`src/rtl/i2s_dac_tx.sv`:
```
// i2s_dac_tx: Philips-I2S transmitter for the stereo DAC.
// Serialises a 24-bit mono sample (carried in a 32-bit word, upper byte ignored) MSB-first.
// The same sample goes out on both the left and right slots of a 64-BCLK frame.
// BCLK and LRCK are derived from clk. One sample is buffered through a valid/ready handshake.
//
// Ports:
//   clk, reset            system clock, synchronous active-high reset
//   dac_data, dac_valid   sample word {8'h00, sample[23:0]} and its valid
//   dac_ready             holding register empty
//   bclk, lrck, sdata     I2S bit clock, word select (0 = left), serial data
//   frame_start           one-clk pulse at each frame boundary (sample load instant)
//   underrun              one-clk pulse when a frame starts with nothing buffered
module i2s_dac_tx #(
  parameter int unsigned CLK_DIV    = 2,
  parameter int unsigned SLOT_BITS  = 32,
  parameter int unsigned AUDIO_BITS = 24
) (
  input  logic        clk,
  input  logic        reset,
  input  logic [31:0] dac_data,
  input  logic        dac_valid,
  output logic        dac_ready,
  output logic        bclk,
  output logic        lrck,
  output logic        sdata,
  output logic        frame_start,
  output logic        underrun
);

  localparam int unsigned DivW = (CLK_DIV > 1) ? $clog2(CLK_DIV) : 1;
  localparam int unsigned CntW = $clog2(2 * SLOT_BITS);
  localparam int unsigned PosW = CntW - 1;
  localparam int unsigned IdxW = $clog2(AUDIO_BITS);
  localparam logic [DivW-1:0] DivLast = DivW'(CLK_DIV - 1);

  logic [DivW-1:0]       div_q, div_d;
  logic                  bclk_q, bclk_d;
  logic                  lrck_q, lrck_d;
  logic                  sdata_q, sdata_d;
  logic                  fs_q, fs_d;
  logic                  un_q, un_d;
  logic [CntW-1:0]       bit_q, bit_d;
  logic                  hold_full_q, hold_full_d;
  logic [AUDIO_BITS-1:0] hold_q, hold_d;
  logic [AUDIO_BITS-1:0] frame_q, frame_d;
  logic [PosW-1:0]       pos;
  logic [IdxW-1:0]       idx;
  int unsigned           sel;

  // The upper byte of the DAC word carries no audio.
  logic unused_upper;
  assign unused_upper = ^dac_data[31:AUDIO_BITS];

  always_comb begin
    div_d       = div_q + 1'b1;
    bclk_d      = bclk_q;
    lrck_d      = lrck_q;
    sdata_d     = sdata_q;
    fs_d        = 1'b0;
    un_d        = 1'b0;
    bit_d       = bit_q;
    hold_full_d = hold_full_q;
    hold_d      = hold_q;
    frame_d     = frame_q;
    pos         = '0;
    sel         = 0;
    idx         = '0;

    // Accept only into an empty holding register; the frame-boundary load below only
    // fires when it is already full, so the two never collide.
    if (dac_valid && !hold_full_q) begin
      hold_d      = dac_data[AUDIO_BITS-1:0];
      hold_full_d = 1'b1;
    end

    if (div_q == DivLast) begin
      div_d  = '0;
      bclk_d = ~bclk_q;
      if (bclk_q) begin
        // Falling edge: advance bit position, update lrck and sdata together.
        bit_d  = bit_q + 1'b1;
        lrck_d = bit_d[CntW-1];
        pos    = bit_d[PosW-1:0];
        if (bit_d == '0) begin
          fs_d = 1'b1;
          if (hold_full_q) begin
            frame_d     = hold_q;
            hold_full_d = 1'b0;
          end else begin
            un_d = 1'b1;
          end
        end
        // p=0 is the I2S one-bit delay; p=1 carries the MSB. p=0 never reads frame_q,
        // so the frame-boundary load cannot race with the data path.
        sel     = 32'(pos);
        idx     = IdxW'(AUDIO_BITS - sel);
        sdata_d = 1'b0;
        if (sel >= 1 && sel <= AUDIO_BITS) begin
          sdata_d = frame_q[idx];
        end
      end
    end
  end

  always_ff @(posedge clk) begin
    if (reset) begin
      div_q       <= '0;
      bclk_q      <= 1'b0;
      lrck_q      <= 1'b1;
      sdata_q     <= 1'b0;
      fs_q        <= 1'b0;
      un_q        <= 1'b0;
      bit_q       <= '1;
      hold_full_q <= 1'b0;
      hold_q      <= '0;
      frame_q     <= '0;
    end else begin
      div_q       <= div_d;
      bclk_q      <= bclk_d;
      lrck_q      <= lrck_d;
      sdata_q     <= sdata_d;
      fs_q        <= fs_d;
      un_q        <= un_d;
      bit_q       <= bit_d;
      hold_full_q <= hold_full_d;
      hold_q      <= hold_d;
      frame_q     <= frame_d;
    end
  end

  assign dac_ready   = ~hold_full_q;
  assign bclk        = bclk_q;
  assign lrck        = lrck_q;
  assign sdata       = sdata_q;
  assign frame_start = fs_q;
  assign underrun    = un_q;

endmodule

```
`config.mk`:
```
export PLATFORM = asap7
export DESIGN_NAME = i2s_dac_tx
export DESIGN_NICKNAME = d
export VERILOG_FILES = /design/src/rtl/i2s_dac_tx.sv
export SDC_FILE = /design/constraint.sdc
export NUM_CORES = 1
export LEC_CHECK = 0
export BUFFER_PORTS_ARGS = -buffer_cell BUFx2_ASAP7_75t_R
export CORE_ASPECT_RATIO = 1.25
export CORE_UTILIZATION = 35
export CORNER = BC
export CTS_CLUSTER_DIAMETER = 30
export CTS_CLUSTER_SIZE = 16
export DETAILED_ROUTE_END_ITERATION = 16
export REMOVE_ABC_BUFFERS = 1
export SETUP_SLACK_MARGIN = 15.0
export SYNTH_ARGS = -nofsm -noshare
export SYNTH_HDL_FRONTEND = slang
export SYNTH_SLANG_ARGS = --single-unit
```
`constraint.sdc`:
```
# times in ps, capacitances in fF
create_clock -name clk -period 390 [get_ports clk]
set_input_delay 0 -clock clk [delete_from_list [all_inputs] [get_ports clk]]
set_output_delay 0 -clock clk [all_outputs]
set_load 5 [all_outputs]
```
`asap7_excerpts/config.mk`:
```
# Some lines of asap7/config.mk
# The design's config.mk overrides what is set with ?=.
export DONT_USE_CELLS          = *x1p*_ASAP7* *xp*_ASAP7*
export DONT_USE_CELLS          += SDF* ICG*
export IO_PLACER_H             ?= M4
export IO_PLACER_V             ?= M5
export MIN_ROUTING_LAYER       ?= M2
export MIN_CLK_ROUTING_LAYER   ?= M4
export MAX_ROUTING_LAYER       ?= M7
```
`asap7_excerpts/tech.lef`:
```
# Some lines of asap7/lef/asap7_tech_1x_201209.lef
LAYER M1
  TYPE ROUTING ;
  DIRECTION VERTICAL ;
  PITCH 0.036 ;
  WIDTH 0.018 ;
END M1
LAYER M2
  TYPE ROUTING ;
  DIRECTION HORIZONTAL ;
  WIDTH 0.018 ;
  PITCH 0.045 0.036 ;
END M2
LAYER M3
  TYPE ROUTING ;
  DIRECTION VERTICAL ;
  PITCH 0.036 ;
  WIDTH 0.018 ;
END M3
LAYER M4
  TYPE ROUTING ;
  DIRECTION HORIZONTAL ;
  PITCH 0.048 ;
  WIDTH 0.024 ;
END M4
LAYER M5
  TYPE ROUTING ;
  DIRECTION VERTICAL ;
  PITCH 0.048 ;
  WIDTH 0.024 ;
END M5
LAYER M6
  TYPE ROUTING ;
  DIRECTION HORIZONTAL ;
  PITCH 0.064 ;
  WIDTH 0.032 ;
END M6
LAYER M7
  TYPE ROUTING ;
  DIRECTION VERTICAL ;
  PITCH 0.064 ;
  WIDTH 0.032 ;
  TYPE ROUTING ;
  DIRECTION VERTICAL ;
END M7
# Some lines of asap7/lef/asap7sc7p5t_28_R_1x_220121a.lef
SITE asap7sc7p5t
  CLASS CORE ;
  SIZE 0.054 BY 0.270 ;
END asap7sc7p5t
```
`asap7_excerpts/setRC.tcl`:
```
# Some lines of asap7/setRC.tcl
# Resistance in kohm and capacitance in fF, per um of wire. Final timing uses extracted values instead.
set_layer_rc -layer M2 -resistance 4.62311E-02 -capacitance 1.84542E-01
set_layer_rc -layer M3 -resistance 3.63251E-02 -capacitance 1.53955E-01
set_layer_rc -layer M4 -resistance 2.03083E-02 -capacitance 1.89434E-01
set_layer_rc -layer M5 -resistance 1.93005E-02 -capacitance 1.71593E-01
set_layer_rc -layer M6 -resistance 1.18619E-02 -capacitance 1.76146E-01
set_layer_rc -layer M7 -resistance 1.25311E-02 -capacitance 1.47030E-01
set_wire_rc -signal -resistance 3.23151E-02 -capacitance 1.73323E-01
set_wire_rc -clock -resistance 5.13971E-02 -capacitance 1.44549E-01
```
`asap7_excerpts/cells.lib`:
```
/* Excerpt of the cell library that the flow read, with its values unchanged. It holds, for a
   selection of cell families, the type with the most instances after synthesis of run 1. It also
   covers part of the worst setup path after layout of run 1. Delay tables are given for some arcs
   of that path. Units and nominal conditions, the same in each file, are given once. Other cells,
   attributes and tables are omitted. */
/* asap7/lib/NLDM/asap7sc7p5t_INVBUF_RVT_FF_nldm_220122.lib.gz */
library (asap7sc7p5t_INVBUF_RVT_FF_nldm_211120) {
  delay_model : table_lookup;
  capacitive_load_unit (1,ff);
  leakage_power_unit : "1pW";
  time_unit : "1ps";
  voltage_unit : "1V";
  input_threshold_pct_fall : 50;
  input_threshold_pct_rise : 50;
  nom_temperature : 0;
  nom_voltage : 0.77;
  output_threshold_pct_fall : 50;
  output_threshold_pct_rise : 50;
  slew_lower_threshold_pct_fall : 10;
  slew_lower_threshold_pct_rise : 10;
  slew_upper_threshold_pct_fall : 90;
  slew_upper_threshold_pct_rise : 90;
  operating_conditions (PVT_0P77V_0C) {
    process : 1;
    temperature : 0;
    voltage : 0.77;
  }
  lu_table_template (delay_template_7x7_x1) {
    variable_1 : input_net_transition;
    variable_2 : total_output_net_capacitance;
  }
  cell (BUFx2_ASAP7_75t_R) {
    area : 0.0729;
    pin (Y) {
      direction : output;
      function : "A";
      timing () {
        related_pin : "A";
        timing_sense : positive_unate;
        timing_type : combinational;
        cell_fall (delay_template_7x7_x1) {
          index_1 ("5, 10, 20, 40, 80, 160, 320");
          index_2 ("1.44, 2.88, 5.76, 11.52, 23.04, 46.08, 92.16");
          values ( \
            "13.3951, 15.6055, 19.421, 26.363, 39.8217, 66.6058, 120.096", \
            "15.033, 17.2451, 21.0313, 27.9712, 41.4448, 68.2199, 121.71", \
            "18.1586, 20.3794, 24.1683, 31.066, 44.5322, 71.325, 124.821", \
            "22.9131, 25.2633, 29.1814, 36.1697, 49.6531, 76.4239, 129.922", \
            "29.5341, 32.0679, 36.0939, 43.2757, 56.7233, 83.4518, 136.725", \
            "38.7051, 41.5085, 45.8997, 53.2235, 66.7106, 93.3994, 146.873", \
            "51.8613, 55.0698, 59.9474, 67.7138, 81.4166, 108.192, 161.789" \
          );
        }
      }
    }
    pin (A) {
      direction : input;
      capacitance : 0.577042;
      rise_capacitance : 0.577042;
      fall_capacitance : 0.576706;
    }
  }
  cell (INVx1_ASAP7_75t_R) {
    area : 0.04374;
    leakage_power () {
      value : 32.6162;
    }
    pin (Y) {
      direction : output;
      function : "!A";
    }
    pin (A) {
      direction : input;
      capacitance : 0.683716;
      rise_capacitance : 0.683678;
      fall_capacitance : 0.683716;
    }
  }
}
/* asap7/lib/NLDM/asap7sc7p5t_OA_RVT_FF_nldm_211120.lib.gz */
library (asap7sc7p5t_OA_RVT_FF_nldm_211120) {
  cell (OA211x2_ASAP7_75t_R) {
    area : 0.11664;
    leakage_power () {
      value : 109.87;
    }
    pin (Y) {
      direction : output;
      function : "(A1 * B * C) + (A2 * B * C)";
    }
    pin (A1) {
      direction : input;
      capacitance : 0.541166;
      rise_capacitance : 0.536639;
      fall_capacitance : 0.541166;
    }
    pin (A2) {
      direction : input;
      capacitance : 0.570419;
      rise_capacitance : 0.570067;
      fall_capacitance : 0.570419;
    }
    pin (B) {
      direction : input;
      capacitance : 0.437017;
      rise_capacitance : 0.437017;
      fall_capacitance : 0.430291;
    }
    pin (C) {
      direction : input;
      capacitance : 0.447261;
      rise_capacitance : 0.447261;
      fall_capacitance : 0.439142;
    }
  }
}
/* asap7/lib/NLDM/asap7sc7p5t_SIMPLE_RVT_FF_nldm_211120.lib.gz */
library (asap7sc7p5t_SIMPLE_RVT_FF_nldm_250407) {
  lu_table_template (delay_template_7x7) {
    variable_1 : input_net_transition;
    variable_2 : total_output_net_capacitance;
  }
  cell (NAND2x1_ASAP7_75t_R) {
    area : 0.08748;
    cell_leakage_power : 73.0228;
    leakage_power () {
      value : 73.0228;
    }
    pin (Y) {
      direction : output;
      function : "(!A) + (!B)";
    }
    pin (A) {
      direction : input;
      capacitance : 1.07898;
      rise_capacitance : 1.07898;
      fall_capacitance : 1.04531;
    }
    pin (B) {
      direction : input;
      capacitance : 1.08055;
      rise_capacitance : 1.07894;
      fall_capacitance : 1.08055;
    }
  }
  cell (OR4x2_ASAP7_75t_R) {
    area : 0.11664;
    pin (Y) {
      direction : output;
      function : "(A) + (B) + (C) + (D)";
      timing () {
        related_pin : "D";
        timing_sense : positive_unate;
        timing_type : combinational;
        cell_fall (delay_template_7x7) {
          index_1 ("5, 10, 20, 40, 80, 160, 320");
          index_2 ("1.44, 2.88, 5.76, 11.52, 23.04, 46.08, 92.16");
          values ( \
            "31.6042, 34.883, 40.1276, 48.715, 63.5289, 91.0191, 144.699", \
            "32.4115, 35.6892, 40.9294, 49.5161, 64.3388, 91.8198, 145.517", \
            "33.878, 37.1541, 42.398, 50.9912, 65.8296, 93.2851, 147.001", \
            "36.5125, 39.7872, 45.0362, 53.6431, 68.4778, 95.9595, 149.639", \
            "40.348, 43.728, 49.1391, 57.9138, 72.9152, 100.441, 154.157", \
            "46.912, 50.4229, 55.989, 64.9699, 80.2001, 108.002, 161.838", \
            "59.0881, 62.8772, 68.7907, 78.2543, 93.878, 121.819, 175.719" \
          );
        }
      }
    }
    pin (A) {
      direction : input;
      capacitance : 0.656953;
      rise_capacitance : 0.656953;
      fall_capacitance : 0.655805;
    }
    pin (B) {
      direction : input;
      capacitance : 0.61397;
      rise_capacitance : 0.602273;
      fall_capacitance : 0.61397;
    }
    pin (C) {
      direction : input;
      capacitance : 0.611683;
      rise_capacitance : 0.599487;
      fall_capacitance : 0.611683;
    }
    pin (D) {
      direction : input;
      capacitance : 0.629715;
      rise_capacitance : 0.616013;
      fall_capacitance : 0.629715;
    }
  }
}
/* asap7/lib/NLDM/asap7sc7p5t_SEQ_RVT_FF_nldm_220123.lib */
library (asap7sc7p5t_SEQ_RVT_FF_nldm_220123) {
  cell (DFFHQNx1_ASAP7_75t_R) {
    area : 0.2916;
    leakage_power () {
      value : 150.698;
    }
    pin (QN) {
      direction : output;
      function : "IQN";
    }
    pin (CLK) {
      direction : input;
      capacitance : 0.52201;
      rise_capacitance : 0.517449;
      fall_capacitance : 0.52201;
    }
    pin (D) {
      direction : input;
      capacitance : 0.62135;
      rise_capacitance : 0.62135;
      fall_capacitance : 0.619256;
    }
    ff (IQN,IQNN) {
      clocked_on : "CLK";
      next_state : "!D";
    }
  }
}
```
### The excerpt's cells in the synthesized netlist of run 1

Instances and area:

| cell | number | total area (um2) |
|---|---|---|
| DFFHQNx1 | 60 | 17.496 |
| NAND2x1 | 55 | 4.811 |
| OA211x2 | 39 | 4.549 |
| INVx1 | 27 | 1.181 |
| BUFx2 | 15 | 1.094 |
| OR4x2 | 1 | 0.117 |
| other types (17) | 70 | 7.567 |
| total | 267 | 36.814 |

### Cell delays on the worst setup path of the routed design of run 1

With extracted wires. A load is pins plus wire; the timer also models wire resistance, so a delay can differ from the table's value at that load.

| launch | value |
|---|---|
| path type | reg-to-reg |
| clock arrival at the launching flip-flop | 44.9 ps |

Arcs:

| cell | pins | edge in and out | input wire delay (ps) | input transition (ps) | fanout | output load (fF) | cell delay (ps) |
|---|---|---|---|---|---|---|---|
| DFFHQNx1 | CLK->QN | rise->fall | 0.0 | 14.1 | 1 | 0.75 | 35.0 |
| BUFx3 | A->Y | fall->fall | 0.1 | 12.8 | 27 | 24.52 | 30.7 |
| OR5x1 | A->Y | fall->fall | 0.9 | 48.7 | 5 | 4.44 | 47.7 |
| OR4x2 | D->Y | fall->fall | 0.4 | 32.2 | 4 | 4.77 | 42.0 |
| OR2x2 | B->Y | fall->fall | 0.2 | 22.0 | 25 | 27.57 | 50.7 |
| OA211x2 | C->Y | fall->fall | 1.5 | 79.5 | 1 | 0.67 | 49.3 |
| BUFx2 | A->Y | fall->fall | 0.1 | 12.9 | 1 | 0.65 | 14.7 |

| end of the path | value |
|---|---|
| data arrival time | 318.3 ps |
| required time | 432.4 ps |
| setup slack | 114.1 ps |

==> impl_metrics.prom, run 1 <==
# TYPE chip_impl_metric gauge
chip_impl_info{name="status",value="finished clean"} 1
chip_impl_metric{name="final_core_density",unit="%"} 45.60
chip_impl_metric{name="cts-buffers-inserted",unit=""} 9
chip_impl_info{name="hold_path.class",value="in -> reg"} 1
chip_impl_metric{name="gpl.final_weighted_congestion",unit=""} 0.5140
chip_impl_metric{name="slew_viol_final",unit=""} 0
chip_impl_metric{name="static-leakage-power",unit="nW"} 28.79
chip_impl_info{name="rsz0062_at_grt",value="false"} 1
chip_impl_metric{name="m2_usage",unit="%"} 10.07
chip_impl_metric{name="critPathRequiredTime",unit="ps"} 432
chip_impl_info{name="clk_root_buffer_cell",value="BUFx4_ASAP7_75t_R"} 1
chip_impl_metric{name="row_count",unit=""} 42
chip_impl_metric{name="worst_pin_slew",unit="ps"} 160.7
chip_impl_metric{name="cts.path.max_buffers",unit=""} 2
chip_impl_info{name="global_route.peak_usage_layer",value="M3"} 1
chip_impl_metric{name="slew_headroom",unit="%"} 49.79
chip_impl_metric{name="floorplan.initialDensity",unit="%"} 35.57
chip_impl_metric{name="detail_route.drc_violations",unit=""} 0
chip_impl_metric{name="coreArea",unit="µm²"} 103.5
chip_impl_metric{name="dieHeight",unit="µm"} 13.47
chip_impl_metric{name="vias",unit=""} 2518
chip_impl_info{name="timing.critical_path.cells",value="BUFx3, OR5x1, OR4x2, OR2x2, OA211x2, BUFx2"} 1
chip_impl_metric{name="top_level_ports",unit=""} 41
chip_impl_metric{name="postPlaceCellArea",unit="µm²"} 40.04
chip_impl_metric{name="share_comb_of_total_power",unit="%"} 16.4
chip_impl_metric{name="place.port_buffers",unit=""} 32
chip_impl_info{name="critical_path.slowest_cell",value="OR2x2_ASAP7_75t_R"} 1
chip_impl_metric{name="final_cell_area",unit="µm²"} 47.20
chip_impl_info{name="synth_area_leaders",value="DFFHQNx1_ASAP7_75t_R 48%, NAND2x1_ASAP7_75t_R 13%, OA211x2_ASAP7_75t_R 12%, AO21x1_ASAP7_75t_R 4.8%, AOI21x1_ASAP7_75t_R 4.4%"} 1
chip_impl_metric{name="power",unit="mW"} 0.5167
chip_impl_metric{name="ff2ff_setup_slack",unit="ps"} 114
chip_impl_metric{name="h_tree_depth",unit=""} 3
chip_impl_metric{name="clock_sinks",unit=""} 60
chip_impl_metric{name="timing.final.hold_violations",unit=""} 0
chip_impl_info{name="cts_tree",value="done"} 1
chip_impl_metric{name="grt_use_total",unit="%"} 5.211
chip_impl_info{name="hold_path_startpoint",value="reset"} 1
chip_impl_metric{name="switching_part_of_the_total_power",unit="%"} 24.21
chip_impl_metric{name="worstHoldPathCells",unit=""} 3
chip_impl_metric{name="power.internal",unit="mW"} 0.3916
chip_impl_metric{name="grt_pass1_wl",unit="mm"} 1.009
chip_impl_metric{name="setup_viol",unit=""} 0
chip_impl_info{name="timing_worst_setup_path_type",value="reg -> reg"} 1
chip_impl_metric{name="worst-path-max-fanout",unit=""} 27
chip_impl_metric{name="seq_area_frac_synth",unit="%"} 47.52
chip_impl_metric{name="fin_tns_setup",unit="ps"} 0
chip_impl_metric{name="totalWireLength",unit="µm"} 575
chip_impl_metric{name="timing.final.crit_period",unit="ps"} 275.9
chip_impl_metric{name="synth.cell_area",unit="µm²"} 36.82
chip_impl_metric{name="dp_hpwl",unit="µm"} 353.7
chip_impl_metric{name="netlist.area_leader.share",unit="%"} 47.52
chip_impl_metric{name="viasPerCell",unit=""} 5.510
chip_impl_metric{name="pwr-share-seq",unit="%"} 50.4
chip_impl_metric{name="die-width",unit="µm"} 11.17
chip_impl_metric{name="grt_pass1_vias",unit=""} 2550
chip_impl_info{name="post-synth-top-area-cell",value="DFFHQNx1_ASAP7_75t_R"} 1
chip_impl_info{name="endpoint_kind",value="flop"} 1
chip_impl_metric{name="yosysWarnings",unit=""} 1
chip_impl_metric{name="cts.repair.resized",unit=""} 0
chip_impl_metric{name="n_antenna_cell",unit=""} 0
chip_impl_metric{name="crit_arrival",unit="ps"} 318
chip_impl_metric{name="final_min_period_over_clock_period",unit="%"} 70.75
chip_impl_metric{name="maxCapViolCount",unit=""} 0
chip_impl_info{name="critical_path.reg2reg.startpoint",value="bit_q[0]"} 1
chip_impl_metric{name="max_freq",unit="MHz"} 3624
chip_impl_metric{name="power.ir.vdd_worst",unit="mV"} 3.030
chip_impl_metric{name="netlist-cell-type-count",unit=""} 23
chip_impl_metric{name="critPathMaxStageDelay",unit="ps"} 51
chip_impl_metric{name="grt_overflow_total",unit=""} 0
chip_impl_metric{name="ys_ff_latch",unit=""} 60
chip_impl_metric{name="post_cts_setup_repair_bufs",unit=""} 0
chip_impl_metric{name="synthToLayoutAreaGrowth",unit="%"} 28.20
chip_impl_metric{name="clk_pin_slew_worst_paths",unit="ps"} 14
chip_impl_metric{name="clock_skew",unit="ps"} 2.652
chip_impl_metric{name="worst-r2r-cell-count",unit=""} 6
chip_impl_metric{name="wire_per_inst",unit="µm"} 1.258
chip_impl_metric{name="firstDrtPassIters",unit=""} 3
chip_impl_metric{name="synthesis.area_per_instance",unit="µm²"} 0.1379
chip_impl_metric{name="ant_nets",unit=""} 0
chip_impl_metric{name="netlist_instances",unit=""} 267
chip_impl_metric{name="grt_max_degree",unit=""} 49
chip_impl_metric{name="number_of_violations_reported_at_the_end_of_detailed_routing_iteration_0",unit=""} 34
chip_impl_metric{name="fp.dieArea",unit="µm²"} 150.5
chip_impl_metric{name="netSwitchingPower",unit="mW"} 0.1251
chip_impl_metric{name="clock_latency_late_sink",unit="ps"} 45
chip_impl_info{name="startpoint_type",value="flop"} 1
chip_impl_metric{name="pwr-share-clk",unit="%"} 33.2
chip_impl_metric{name="globalRoutem4Util",unit="%"} 2.289
chip_impl_metric{name="use_m3",unit="%"} 10.64
chip_impl_info{name="min_delay_worst_endpoint",value="frame_start"} 1
chip_impl_metric{name="cellPowerDensity",unit="nW/µm²"} 10950
chip_impl_metric{name="final_net_count",unit=""} 404
chip_impl_metric{name="final_layout_size_suffix_gt1_share",unit="%"} 51.21
chip_impl_info{name="reg2reg_to",value="hold_full_q"} 1
[stage by stage]
stage / worst slack, ps / hold WS [ps] / cells
finish: 114.1 / 0.8249 / 457
CTS: 110.2 / 0.4962 / 457
global placement: 121.4 / 22.39 / 366
global route: 103.2 / 1.946 / 457
floorplan: 97.73 / -2.672 / 248
detailed placement: 119.4 / 22.48 / 366
[Yosys cell counts]
cell type,instances
DFFHQNx1_ASAP7_75t_R,60
NAND2x1_ASAP7_75t_R,55
OA211x2_ASAP7_75t_R,39
INVx1_ASAP7_75t_R,27
AO21x1_ASAP7_75t_R,20
BUFx2_ASAP7_75t_R,15
AOI21x1_ASAP7_75t_R,14
OA21x2_ASAP7_75t_R,12
OR2x2_ASAP7_75t_R,5
AND2x2_ASAP7_75t_R,3
OA222x2_ASAP7_75t_R,3
BUFx6f_ASAP7_75t_R,2
OR3x1_ASAP7_75t_R,2
AO22x1_ASAP7_75t_R,1
BUFx12f_ASAP7_75t_R,1
BUFx3_ASAP7_75t_R,1
NOR2x1_ASAP7_75t_R,1
NOR2x2_ASAP7_75t_R,1
OAI21x1_ASAP7_75t_R,1
OR4x2_ASAP7_75t_R,1
OR5x1_ASAP7_75t_R,1
XNOR2x2_ASAP7_75t_R,1
XOR2x2_ASAP7_75t_R,1
[layout make-up]
| type | instances | area, µm² |
|---|---|---|
| Clock buffer | 15 | 1.618 |
| Timing Repair Buffer | 110 | 8.048 |
| Sequential cell | 60 | 17.50 |
| Tap cell | 84 | 2.449 |
| Fill cell | 598 | 56.29 |
| Inverter | 27 | 1.181 |
| Multi-Input combinational cell | 161 | 16.40 |
[layout by cell type (no fill, tap or decap)]
master,synthesis,routed
AO22x1_ASAP7_75t_R,1,1
INVx1_ASAP7_75t_R,27,27
OR5x1_ASAP7_75t_R,1,1
OAI21x1_ASAP7_75t_R,1,1
OR4x2_ASAP7_75t_R,1,1
BUFx4_ASAP7_75t_R,0,9
BUFx4f_ASAP7_75t_R,0,6
BUFx3_ASAP7_75t_R,1,2
AND2x2_ASAP7_75t_R,3,3
OR2x2_ASAP7_75t_R,5,5
NOR2x1_ASAP7_75t_R,1,1
NOR2x2_ASAP7_75t_R,1,1
DFFHQNx1_ASAP7_75t_R,60,60
XOR2x2_ASAP7_75t_R,1,1
OA222x2_ASAP7_75t_R,3,3
NAND2x1_ASAP7_75t_R,55,55
OA21x2_ASAP7_75t_R,12,12
OR3x1_ASAP7_75t_R,2,2
BUFx2_ASAP7_75t_R,15,108
AOI21x1_ASAP7_75t_R,14,14
XNOR2x2_ASAP7_75t_R,1,1
OA211x2_ASAP7_75t_R,39,39
AO21x1_ASAP7_75t_R,20,20
[flip-flops by register name, indices dropped and copies added, names as in the netlist]
register	count
sdata	1
underrun	1
div_q	1
bclk	1
frame_q	24
bit_q	5
hold_full_q	1
frame_start	1
lrck	1
hold_q	24
[what timing repair did]
item | in CTS | in global routing
hold buffers | 76 | 0
endpoints found under the hold margin | 45 | 0
setup endpoints to repair | 0 | 0
[layer usage]
metal  wire [µm]  share of wire (%)  vias up
M7             0                  0        -
M1             -                  -     1107
M6             0                  0        0
M3           284                 49       75
M4            33                5.7       25
M2           232                 40     1311
M5            24                4.2        0
[power by group through the flow]
stage	sequential (mW)	combinational (mW)	clock (mW)
floorplan	0.269	0.0526	0
global placement	0.268	0.0657	0
detailed placement	0.268	0.0660	0
CTS	0.260	0.0850	0.175
global route	0.261	0.0891	0.182
finish	0.260	0.0846	0.172
[critical path, delay by kind of cell (launching register included)]
kind	cells	cell delay [ps]
flops	1	35
compound gates	1	49
buf+inv	2	45
simple gates	3	140
[worst max path at each step]
stage          startpoint  slack, ps     endpoint  depth (start not counted)
2_1_floorplan    bit_q[0]         98  hold_full_q                          4
3_3_place_gp     bit_q[0]        121  hold_full_q                          5
3_5_place_dp     bit_q[0]        119  hold_full_q                          5
4_1_cts          bit_q[0]        110  hold_full_q                          6
5_1_grt          bit_q[0]        103  hold_full_q                          6
6_report         bit_q[0]        114  hold_full_q                          6
[logic make-up (layout without fill, tap and decap cells)]
| group | count (synthesis) | in the layout | share of synthesized area, % |
|---|---|---|---|
| AND/OR/NAND/NOR | 69 | 69 | 16.71 |
| AO/OA/AOI/OAI | 90 | 90 | 26.97 |
| flip-flops | 60 | 60 | 47.52 |
| buffers and inverters | 46 | 152 | 7.921 |
| XOR/XNOR | 2 | 2 | 0.8713 |
No activity file was read; power rests on OpenSTA's default activity.
==> run 2, diff against run 1 <==
- ABC_AREA: default -> 1
- clock period: 390 -> 284 ps (I/O delays scaled with it)
==> run 2 against run 1 <==
  * Power up 42%
  * Largest power group unchanged
  * Final area up 5.2%
  * Largest cell class is now multi-input gates
  * Highest routed layer unchanged
  * Register-to-register slack worse by 30 ps
  * Critical endpoint is now frame_q[22]
==> impl_metrics.prom, run 2 <==
# TYPE chip_impl_metric gauge
chip_impl_metric{name="grt_max_degree",unit=""} 33
chip_impl_metric{name="die-width",unit="µm"} 11.57
chip_impl_metric{name="cts.path.max_buffers",unit=""} 2
chip_impl_metric{name="power.ir.vdd_worst",unit="mV"} 3.188
chip_impl_info{name="cts_tree",value="done"} 1
chip_impl_metric{name="netlist-cell-type-count",unit=""} 22
chip_impl_metric{name="worst_pin_slew",unit="ps"} 143.2
chip_impl_metric{name="post_cts_setup_repair_bufs",unit=""} 0
chip_impl_info{name="timing_worst_setup_path_type",value="reg -> reg"} 1
chip_impl_metric{name="final_min_period_over_clock_period",unit="%"} 70.50
chip_impl_metric{name="slew_viol_final",unit=""} 0
chip_impl_metric{name="maxCapViolCount",unit=""} 0
chip_impl_info{name="biggestRegsByFlops",value="frame_q: 24 flops, hold_q: 24 flops, bit_q: 5 flops"} 1
chip_impl_info{name="critical_path.slowest_cell",value="DFFHQNx1_ASAP7_75t_R"} 1
chip_impl_metric{name="yosysWarnings",unit=""} 1
chip_impl_metric{name="cellPowerDensity",unit="nW/µm²"} 14810
chip_impl_metric{name="wl_m3",unit="µm"} 272
chip_impl_metric{name="top_level_ports",unit=""} 41
chip_impl_info{name="synth_ff_type",value="DFFHQNx1_ASAP7_75t_R"} 1
chip_impl_metric{name="dp_hpwl",unit="µm"} 404.1
chip_impl_metric{name="n_antenna_cell",unit=""} 0
chip_impl_metric{name="final_core_density",unit="%"} 43.97
chip_impl_info{name="synth_area_leaders",value="DFFHQNx1_ASAP7_75t_R 44%, AOI21x1_ASAP7_75t_R 10%, NAND2x1_ASAP7_75t_R 8.3%, INVx1_ASAP7_75t_R 8.1%, OA211x2_ASAP7_75t_R 7.0%"} 1
chip_impl_metric{name="worstHoldPathCells",unit=""} 3
chip_impl_metric{name="floorplan.initialDensity",unit="%"} 35.51
chip_impl_info{name="endpoint_kind",value="flop"} 1
chip_impl_metric{name="row_count",unit=""} 44
chip_impl_metric{name="synth.cell_area",unit="µm²"} 40.10
chip_impl_metric{name="static-leakage-power",unit="nW"} 29.94
chip_impl_metric{name="seq_area_frac_synth",unit="%"} 43.64
chip_impl_metric{name="critPathMaxStageDelay",unit="ps"} 53
chip_impl_metric{name="dieHeight",unit="µm"} 13.97
chip_impl_info{name="timing.critical_path.cells",value="NOR2x2, AND4x1, NAND2x1, BUFx3, AOI21x1, OA21x2"} 1
chip_impl_metric{name="totalWireLength",unit="µm"} 574
chip_impl_metric{name="final_cell_area",unit="µm²"} 49.64
chip_impl_metric{name="max_freq",unit="MHz"} 4994
chip_impl_metric{name="grt_pass1_vias",unit=""} 2594
chip_impl_info{name="hold_path.class",value="in -> reg"} 1
chip_impl_metric{name="fillCellCount",unit=""} 657
chip_impl_metric{name="clock_skew",unit="ps"} 2.593
chip_impl_metric{name="netlist_instances",unit=""} 325
chip_impl_info{name="family_with_the_most_delay_on_the_worst_path",value="simple AND/OR/NAND/NOR gates"} 1
chip_impl_info{name="reg2reg_to",value="frame_q[22]"} 1
chip_impl_info{name="rsz0062_at_grt",value="false"} 1
chip_impl_info{name="layout_common_cells",value="84 x BUFx2_ASAP7_75t_R, 74 x INVx1_ASAP7_75t_R, 60 x DFFHQNx1_ASAP7_75t_R"} 1
chip_impl_info{name="launch_point_of_the_critical_path",value="bit_q[1]"} 1
chip_impl_info{name="mostFrequentLayoutCell",value="BUFx2_ASAP7_75t_R"} 1
chip_impl_metric{name="detail_route.drc_violations",unit=""} 0
chip_impl_info{name="synth.most_common_cell",value="INVx1_ASAP7_75t_R"} 1
chip_impl_metric{name="netlist.area_leader.share",unit="%"} 43.64
chip_impl_metric{name="place.port_buffers",unit=""} 32
chip_impl_metric{name="m4_wl_post_dr",unit="µm"} 29
chip_impl_metric{name="power",unit="mW"} 0.7351
chip_impl_metric{name="synthesis.area_per_instance",unit="µm²"} 0.1234
chip_impl_metric{name="clk_pin_slew_worst_paths",unit="ps"} 16
chip_impl_metric{name="critPathBufInv",unit=""} 1
chip_impl_metric{name="postPlaceCellArea",unit="µm²"} 43.97
chip_impl_metric{name="ant_nets",unit=""} 0
chip_impl_metric{name="clock_sinks",unit=""} 60
chip_impl_metric{name="slew_headroom",unit="%"} 55.25
chip_impl_info{name="post-synth-top-area-cell",value="DFFHQNx1_ASAP7_75t_R"} 1
chip_impl_metric{name="viasPerCell",unit=""} 5.158
chip_impl_metric{name="grt_pass1_wl",unit="mm"} 1.045
chip_impl_info{name="status",value="finished clean"} 1
chip_impl_metric{name="h_tree_depth",unit=""} 3
chip_impl_metric{name="ff2ff_setup_slack",unit="ps"} 84
chip_impl_metric{name="wire_per_inst",unit="µm"} 1.150
chip_impl_metric{name="synth_async_sr_flop_share",unit="%"} 0
chip_impl_metric{name="firstDrtPassIters",unit=""} 4
chip_impl_metric{name="cts-buffers-inserted",unit=""} 9
chip_impl_metric{name="setup_viol",unit=""} 0
chip_impl_metric{name="number_of_violations_reported_at_the_end_of_detailed_routing_iteration_0",unit=""} 51
chip_impl_info{name="startpoint_type",value="flop"} 1
chip_impl_metric{name="worst-r2r-cell-count",unit=""} 6
chip_impl_metric{name="synthToLayoutAreaGrowth",unit="%"} 23.82
chip_impl_metric{name="coreArea",unit="µm²"} 112.9
chip_impl_metric{name="grt_overflow_total",unit=""} 0
chip_impl_metric{name="ys_ff_latch",unit=""} 60
chip_impl_metric{name="crit_arrival",unit="ps"} 238
chip_impl_metric{name="worst-path-max-fanout",unit=""} 25
chip_impl_metric{name="crit_cells",unit=""} 6
chip_impl_info{name="cp-endpoint",value="frame_q[22]"} 1
chip_impl_metric{name="drt-m2-wl",unit="µm"} 242
chip_impl_metric{name="fp.dieArea",unit="µm²"} 161.6
chip_impl_metric{name="clock_latency_late_sink",unit="ps"} 46
chip_impl_info{name="clk_root_buffer_cell",value="BUFx4_ASAP7_75t_R"} 1
chip_impl_metric{name="final_net_count",unit=""} 441
chip_impl_metric{name="fin_tns_setup",unit="ps"} 0
chip_impl_metric{name="critPathRequiredTime",unit="ps"} 322
chip_impl_info{name="critical_path.reg2reg.startpoint",value="bit_q[1]"} 1
chip_impl_metric{name="timing.final.crit_period",unit="ps"} 200.2
chip_impl_metric{name="timing.final.hold_violations",unit=""} 0
chip_impl_info{name="yosys-top-cells-count",value="74 x INVx1_ASAP7_75t_R, 60 x DFFHQNx1_ASAP7_75t_R, 38 x NAND2x1_ASAP7_75t_R"} 1
chip_impl_metric{name="vias",unit=""} 2574
chip_impl_metric{name="final_layout_size_suffix_gt1_share",unit="%"} 40.15
chip_impl_metric{name="grt_use_total",unit="%"} 4.991
chip_impl_metric{name="gpl.final_weighted_congestion",unit=""} 0.5486
-- run 2: cell types whose count changed after synthesis, sizes merged, moves of 3 or more --
cell and change:
AOI21 +21, AO21 -13, INV +47, AND2 +7, NOR2 +15, OR2 -4
NAND2 -17, OAI21 +8, AND3 +3, OA21 +12, OA211 -15, OA222 -3
-- run 2: worst min path at each step --
stage,startpoint,endpoint
3_5_place_dp,dac_valid,hold_full_q
3_3_place_gp,dac_valid,hold_full_q
2_1_floorplan,reset,bit_q[1]
5_1_grt,reset,bit_q[4]
4_1_cts,reset,bit_q[4]
6_report,reset,bit_q[1]
-- run 2: routing by layer --
metal  part of all wire, %  track usage, %
M2                      42           10.15
M3                      47           9.729
M4                     5.1           1.973
M5                     5.2           2.625
M6                       0               0
M7                       0               0
-- run 2: worst register-to-register path, stage by stage, from the launching register on --
cell and delay (ps):
DFFHQNx1_ASAP7_75t_R 53, NOR2x2_ASAP7_75t_R 26, AND4x1_ASAP7_75t_R 33, NAND2x1_ASAP7_75t_R 10
BUFx3_ASAP7_75t_R 29, AOI21x1_ASAP7_75t_R 24, OA21x2_ASAP7_75t_R 18
-- run 2: kinds of logic (layout without fill, tap and decap cells) --
family                 count (synthesis)  count (layout)  synth area share (%)
AO/OA/AOI/OAI                        100             100                 27.85
XOR/XNOR                               1               1                0.4000
buffers and inverters                 92             178                 11.85
flip-flops                            60              60                 43.64
AND/OR/NAND/NOR                       72              72                 16.25
-- run 2: timing repair --
item,4_1_cts,5_1_grt
endpoints found under the hold margin,25,0
hold buffers,51,0
gates resized for setup,0,0
-- run 2: power breakdown --
part	internal (mW)	switching, mW
Sequential	0.341	0.00933
Clock	0.162	0.116
Combinational	0.0519	0.0546
-- run 2: area by class of cell --
type / instances / area, µm² / share of cell area [%]
clock buffer: 14 / 1.808 / 3.642
multi-input combinational: 173 / 17.85 / 35.95
timing repair buffer: 88 / 6.546 / 13.19
clock inverter: 2 / 0.1458 / 0.2937
tap: 88 / 2.566 / 5.169
inverter: 74 / 3.237 / 6.520
sequential: 60 / 17.50 / 35.24
-- run 2: metrics by stage --
step | hold WS, ps | setup WS [ps] | instances
2_1_floorplan | 1.977 | -13.29 | 307
3_3_place_gp | 23.77 | 84.49 | 432
3_5_place_dp | 23.73 | 83.13 | 432
4_1_cts | 5.505 | 86.37 | 499
5_1_grt | 6.680 | 76.83 | 499
6_report | 5.674 | 83.77 | 499
==> run 3, diff against run 2 <==
- clock period: 284 -> 210 ps (I/O delays scaled with it)
==> run 3 against run 2 <==
  * Wire length up 0.70%
  * Critical path depth unchanged
  * Worst hold slack worse by 3.5 ps
  * Worst setup slack worse by 56 ps
  * Global-route usage down 0.082 points
  * Via count up 1.2%
  * Clock skew down 0.052 ps
  * Fmax up 9.9%
  * Die area unchanged
  * Combinational power up 37%
  * Critical path type unchanged
  * Critical endpoint is now frame_q[20]
==> impl_metrics.prom, run 3 (synthesis gave the netlist of run 2 again) <==
# TYPE chip_impl_metric gauge
chip_impl_info{name="endpoint_kind",value="flop"} 1
chip_impl_metric{name="pwr-share-clk",unit="%"} 35.1
chip_impl_metric{name="ff2ff_setup_slack",unit="ps"} 28
chip_impl_metric{name="coreArea",unit="µm²"} 112.9
chip_impl_metric{name="vias",unit=""} 2604
chip_impl_metric{name="fin_tns_setup",unit="ps"} 0
chip_impl_metric{name="power.internal",unit="mW"} 0.7188
chip_impl_metric{name="dieHeight",unit="µm"} 13.97
chip_impl_metric{name="share_comb_of_total_power",unit="%"} 15.4
chip_impl_info{name="cts_tree",value="done"} 1
chip_impl_info{name="biggestRegsByFlops",value="frame_q: 24 flops, hold_q: 24 flops, bit_q: 5 flops"} 1
chip_impl_info{name="hold_path_startpoint",value="reset"} 1
chip_impl_metric{name="number_of_violations_reported_at_the_end_of_detailed_routing_iteration_0",unit=""} 93
chip_impl_metric{name="critPathMaxStageDelay",unit="ps"} 53
chip_impl_metric{name="dp_slack",unit="ps"} 28.29
chip_impl_metric{name="row_count",unit=""} 44
chip_impl_metric{name="cellPowerDensity",unit="nW/µm²"} 19130
chip_impl_metric{name="clock_sinks",unit=""} 60
chip_impl_metric{name="final_core_density",unit="%"} 44.24
chip_impl_metric{name="worst_pin_slew",unit="ps"} 87.99
chip_impl_metric{name="maxCapViolCount",unit=""} 0
chip_impl_metric{name="viasPerCell",unit=""} 5.167
chip_impl_metric{name="worst-path-max-fanout",unit=""} 30
chip_impl_metric{name="slew_viol_final",unit=""} 0
chip_impl_info{name="hold_path.class",value="in -> reg"} 1
chip_impl_info{name="critical_path.reg2reg.startpoint",value="bit_q[1]"} 1
chip_impl_metric{name="postPlaceCellArea",unit="µm²"} 44.47
chip_impl_metric{name="h_tree_depth",unit=""} 3
chip_impl_metric{name="clock_latency_late_sink",unit="ps"} 45
chip_impl_metric{name="dp_hpwl",unit="µm"} 412
chip_impl_metric{name="final_net_count",unit=""} 447
chip_impl_metric{name="grt_pass1_vias",unit=""} 2595
chip_impl_metric{name="timing.final.hold_violations",unit=""} 0
chip_impl_metric{name="final_layout_size_suffix_gt1_share",unit="%"} 40.87
chip_impl_info{name="timing_worst_setup_path_type",value="reg -> reg"} 1
chip_impl_metric{name="totalWireLength",unit="µm"} 578
chip_impl_metric{name="netSwitchingPower",unit="mW"} 0.2367
chip_impl_metric{name="clock_skew",unit="ps"} 2.541
chip_impl_info{name="layout_common_cells",value="85 x BUFx2_ASAP7_75t_R, 74 x INVx1_ASAP7_75t_R, 60 x DFFHQNx1_ASAP7_75t_R"} 1
chip_impl_metric{name="static-leakage-power",unit="nW"} 30.27
chip_impl_metric{name="post_cts_setup_repair_bufs",unit=""} 0
chip_impl_info{name="startpoint_type",value="flop"} 1
chip_impl_metric{name="setup_ws",unit="ps"} 27.73
chip_impl_metric{name="final_min_period_over_clock_period",unit="%"} 86.79
chip_impl_metric{name="drt-m2-wl",unit="µm"} 244
chip_impl_metric{name="final_worst_hold_slack",unit="ps"} 2.211
chip_impl_metric{name="grt_pass1_wl",unit="mm"} 1.030
chip_impl_metric{name="synthToLayoutAreaGrowth",unit="%"} 24.58
chip_impl_metric{name="firstDrtPassIters",unit=""} 3
chip_impl_metric{name="final_cell_area",unit="µm²"} 49.95
chip_impl_metric{name="grt_max_degree",unit=""} 49
chip_impl_metric{name="power.ir.vdd_worst",unit="mV"} 4.250
chip_impl_metric{name="cts_hold_buffers",unit=""} 52
chip_impl_metric{name="place.port_buffers",unit=""} 32
chip_impl_metric{name="dp.cells",unit=""} 437
chip_impl_metric{name="n_antenna_cell",unit=""} 0
chip_impl_info{name="rsz0062_at_grt",value="false"} 1
chip_impl_metric{name="wire_per_inst",unit="µm"} 1.147
chip_impl_info{name="status",value="finished clean"} 1
chip_impl_metric{name="slew_headroom",unit="%"} 72.50
chip_impl_metric{name="m4_wl_post_dr",unit="µm"} 26
chip_impl_metric{name="stdcell_count",unit=""} 504
chip_impl_metric{name="ant_nets",unit=""} 0
chip_impl_info{name="reg2reg_to",value="frame_q[20]"} 1
chip_impl_metric{name="gpl.final_weighted_congestion",unit=""} 0.5495
chip_impl_metric{name="pwr-share-seq",unit="%"} 49.5
chip_impl_metric{name="critPathBufInv",unit=""} 1
chip_impl_metric{name="setup_viol",unit=""} 0
chip_impl_metric{name="clk_pin_slew_worst_paths",unit="ps"} 15
chip_impl_metric{name="worst-r2r-cell-count",unit=""} 6
chip_impl_metric{name="critPathRequiredTime",unit="ps"} 248
chip_impl_metric{name="cts.path.max_buffers",unit=""} 2
chip_impl_metric{name="cts.repair.resized",unit=""} 0
chip_impl_info{name="timing.critical_path.cells",value="NOR2x2, AND4x1, NAND2x1, BUFx6f, AOI21x1, OA21x2"} 1
chip_impl_metric{name="switching_part_of_the_total_power",unit="%"} 24.77
chip_impl_info{name="clk_root_buffer_cell",value="BUFx4_ASAP7_75t_R"} 1
chip_impl_metric{name="grt_use_total",unit="%"} 4.909
chip_impl_metric{name="grt_overflow_total",unit=""} 0
chip_impl_metric{name="timing.final.crit_period",unit="ps"} 182.3
chip_impl_info{name="mostFrequentLayoutCell",value="BUFx2_ASAP7_75t_R"} 1
chip_impl_metric{name="wl_m3",unit="µm"} 278
chip_impl_metric{name="fp.dieArea",unit="µm²"} 161.6
chip_impl_metric{name="top_level_ports",unit=""} 41
chip_impl_metric{name="worstHoldPathCells",unit=""} 4
chip_impl_info{name="critical_path.slowest_cell",value="DFFHQNx1_ASAP7_75t_R"} 1
chip_impl_metric{name="fillCellCount",unit=""} 659
chip_impl_metric{name="max_freq",unit="MHz"} 5486
chip_impl_metric{name="power",unit="mW"} 0.9555
chip_impl_metric{name="die-width",unit="µm"} 11.57
chip_impl_info{name="min_delay_worst_endpoint",value="bit_q[0]"} 1
chip_impl_metric{name="floorplan.initialDensity",unit="%"} 35.51
chip_impl_metric{name="crit_arrival",unit="ps"} 220
chip_impl_metric{name="detail_route.drc_violations",unit=""} 0
chip_impl_metric{name="cts-buffers-inserted",unit=""} 9
chip_impl_info{name="family_with_the_most_delay_on_the_worst_path",value="simple AND/OR/NAND/NOR gates"} 1
## run 3: cell count changes in the layout (fill, tap and decap cells not counted), sizes merged
cell / before / now
BUF: 102 / 109
INV: 76 / 74
## run 3: power by group through the flow
stage          Sequential, mW  Clock [mW]  Combinational [mW]
3_3_place_gp            0.487           0               0.127
3_5_place_dp            0.487           0               0.127
6_report                0.473       0.335               0.147
2_1_floorplan           0.489           0              0.0938
4_1_cts                 0.473       0.340               0.148
5_1_grt                 0.474       0.355               0.156
## run 3: tightest hold or removal path, stage by stage
cell	delay, ps
BUFx2_ASAP7_75t_R	10
BUFx2_ASAP7_75t_R	13
INVx1_ASAP7_75t_R	25
NAND2x1_ASAP7_75t_R	9
## run 3: cell type report
| cell class | count | area, µm² | share of cell area (%) |
|---|---|---|---|
| flip-flops and latches | 60 | 17.50 | 35.03 |
| repair buffers | 94 | 7.115 | 14.24 |
| multi-input cells | 173 | 17.85 | 35.73 |
| well taps | 88 | 2.566 | 5.137 |
| clock buffers | 15 | 1.691 | 3.386 |
| inverters | 74 | 3.237 | 6.480 |
## run 3: routing by layer
layer  share of wire, %  vias up  GRT usage, %
M1                    -     1191             -
M2                   42     1331         10.02
M3                   48       52         9.597
M4                  4.5       30         1.702
M5                  5.2        0         2.752
M6                    0        0             0
M7                    0        -             0
## run 3: how the worst max path moves through the flow
stage,slack (ps),start,to,depth (start not counted)
finish,28,bit_q[1],frame_q[20],6
global route,24,bit_q[1],frame_q[11],6
CTS,31,bit_q[1],frame_q[11],6
detailed placement,28,bit_q[1],frame_q[11],6
global placement,29,bit_q[1],frame_q[11],6
floorplan,-87,bit_q[0],hold_full_q,4
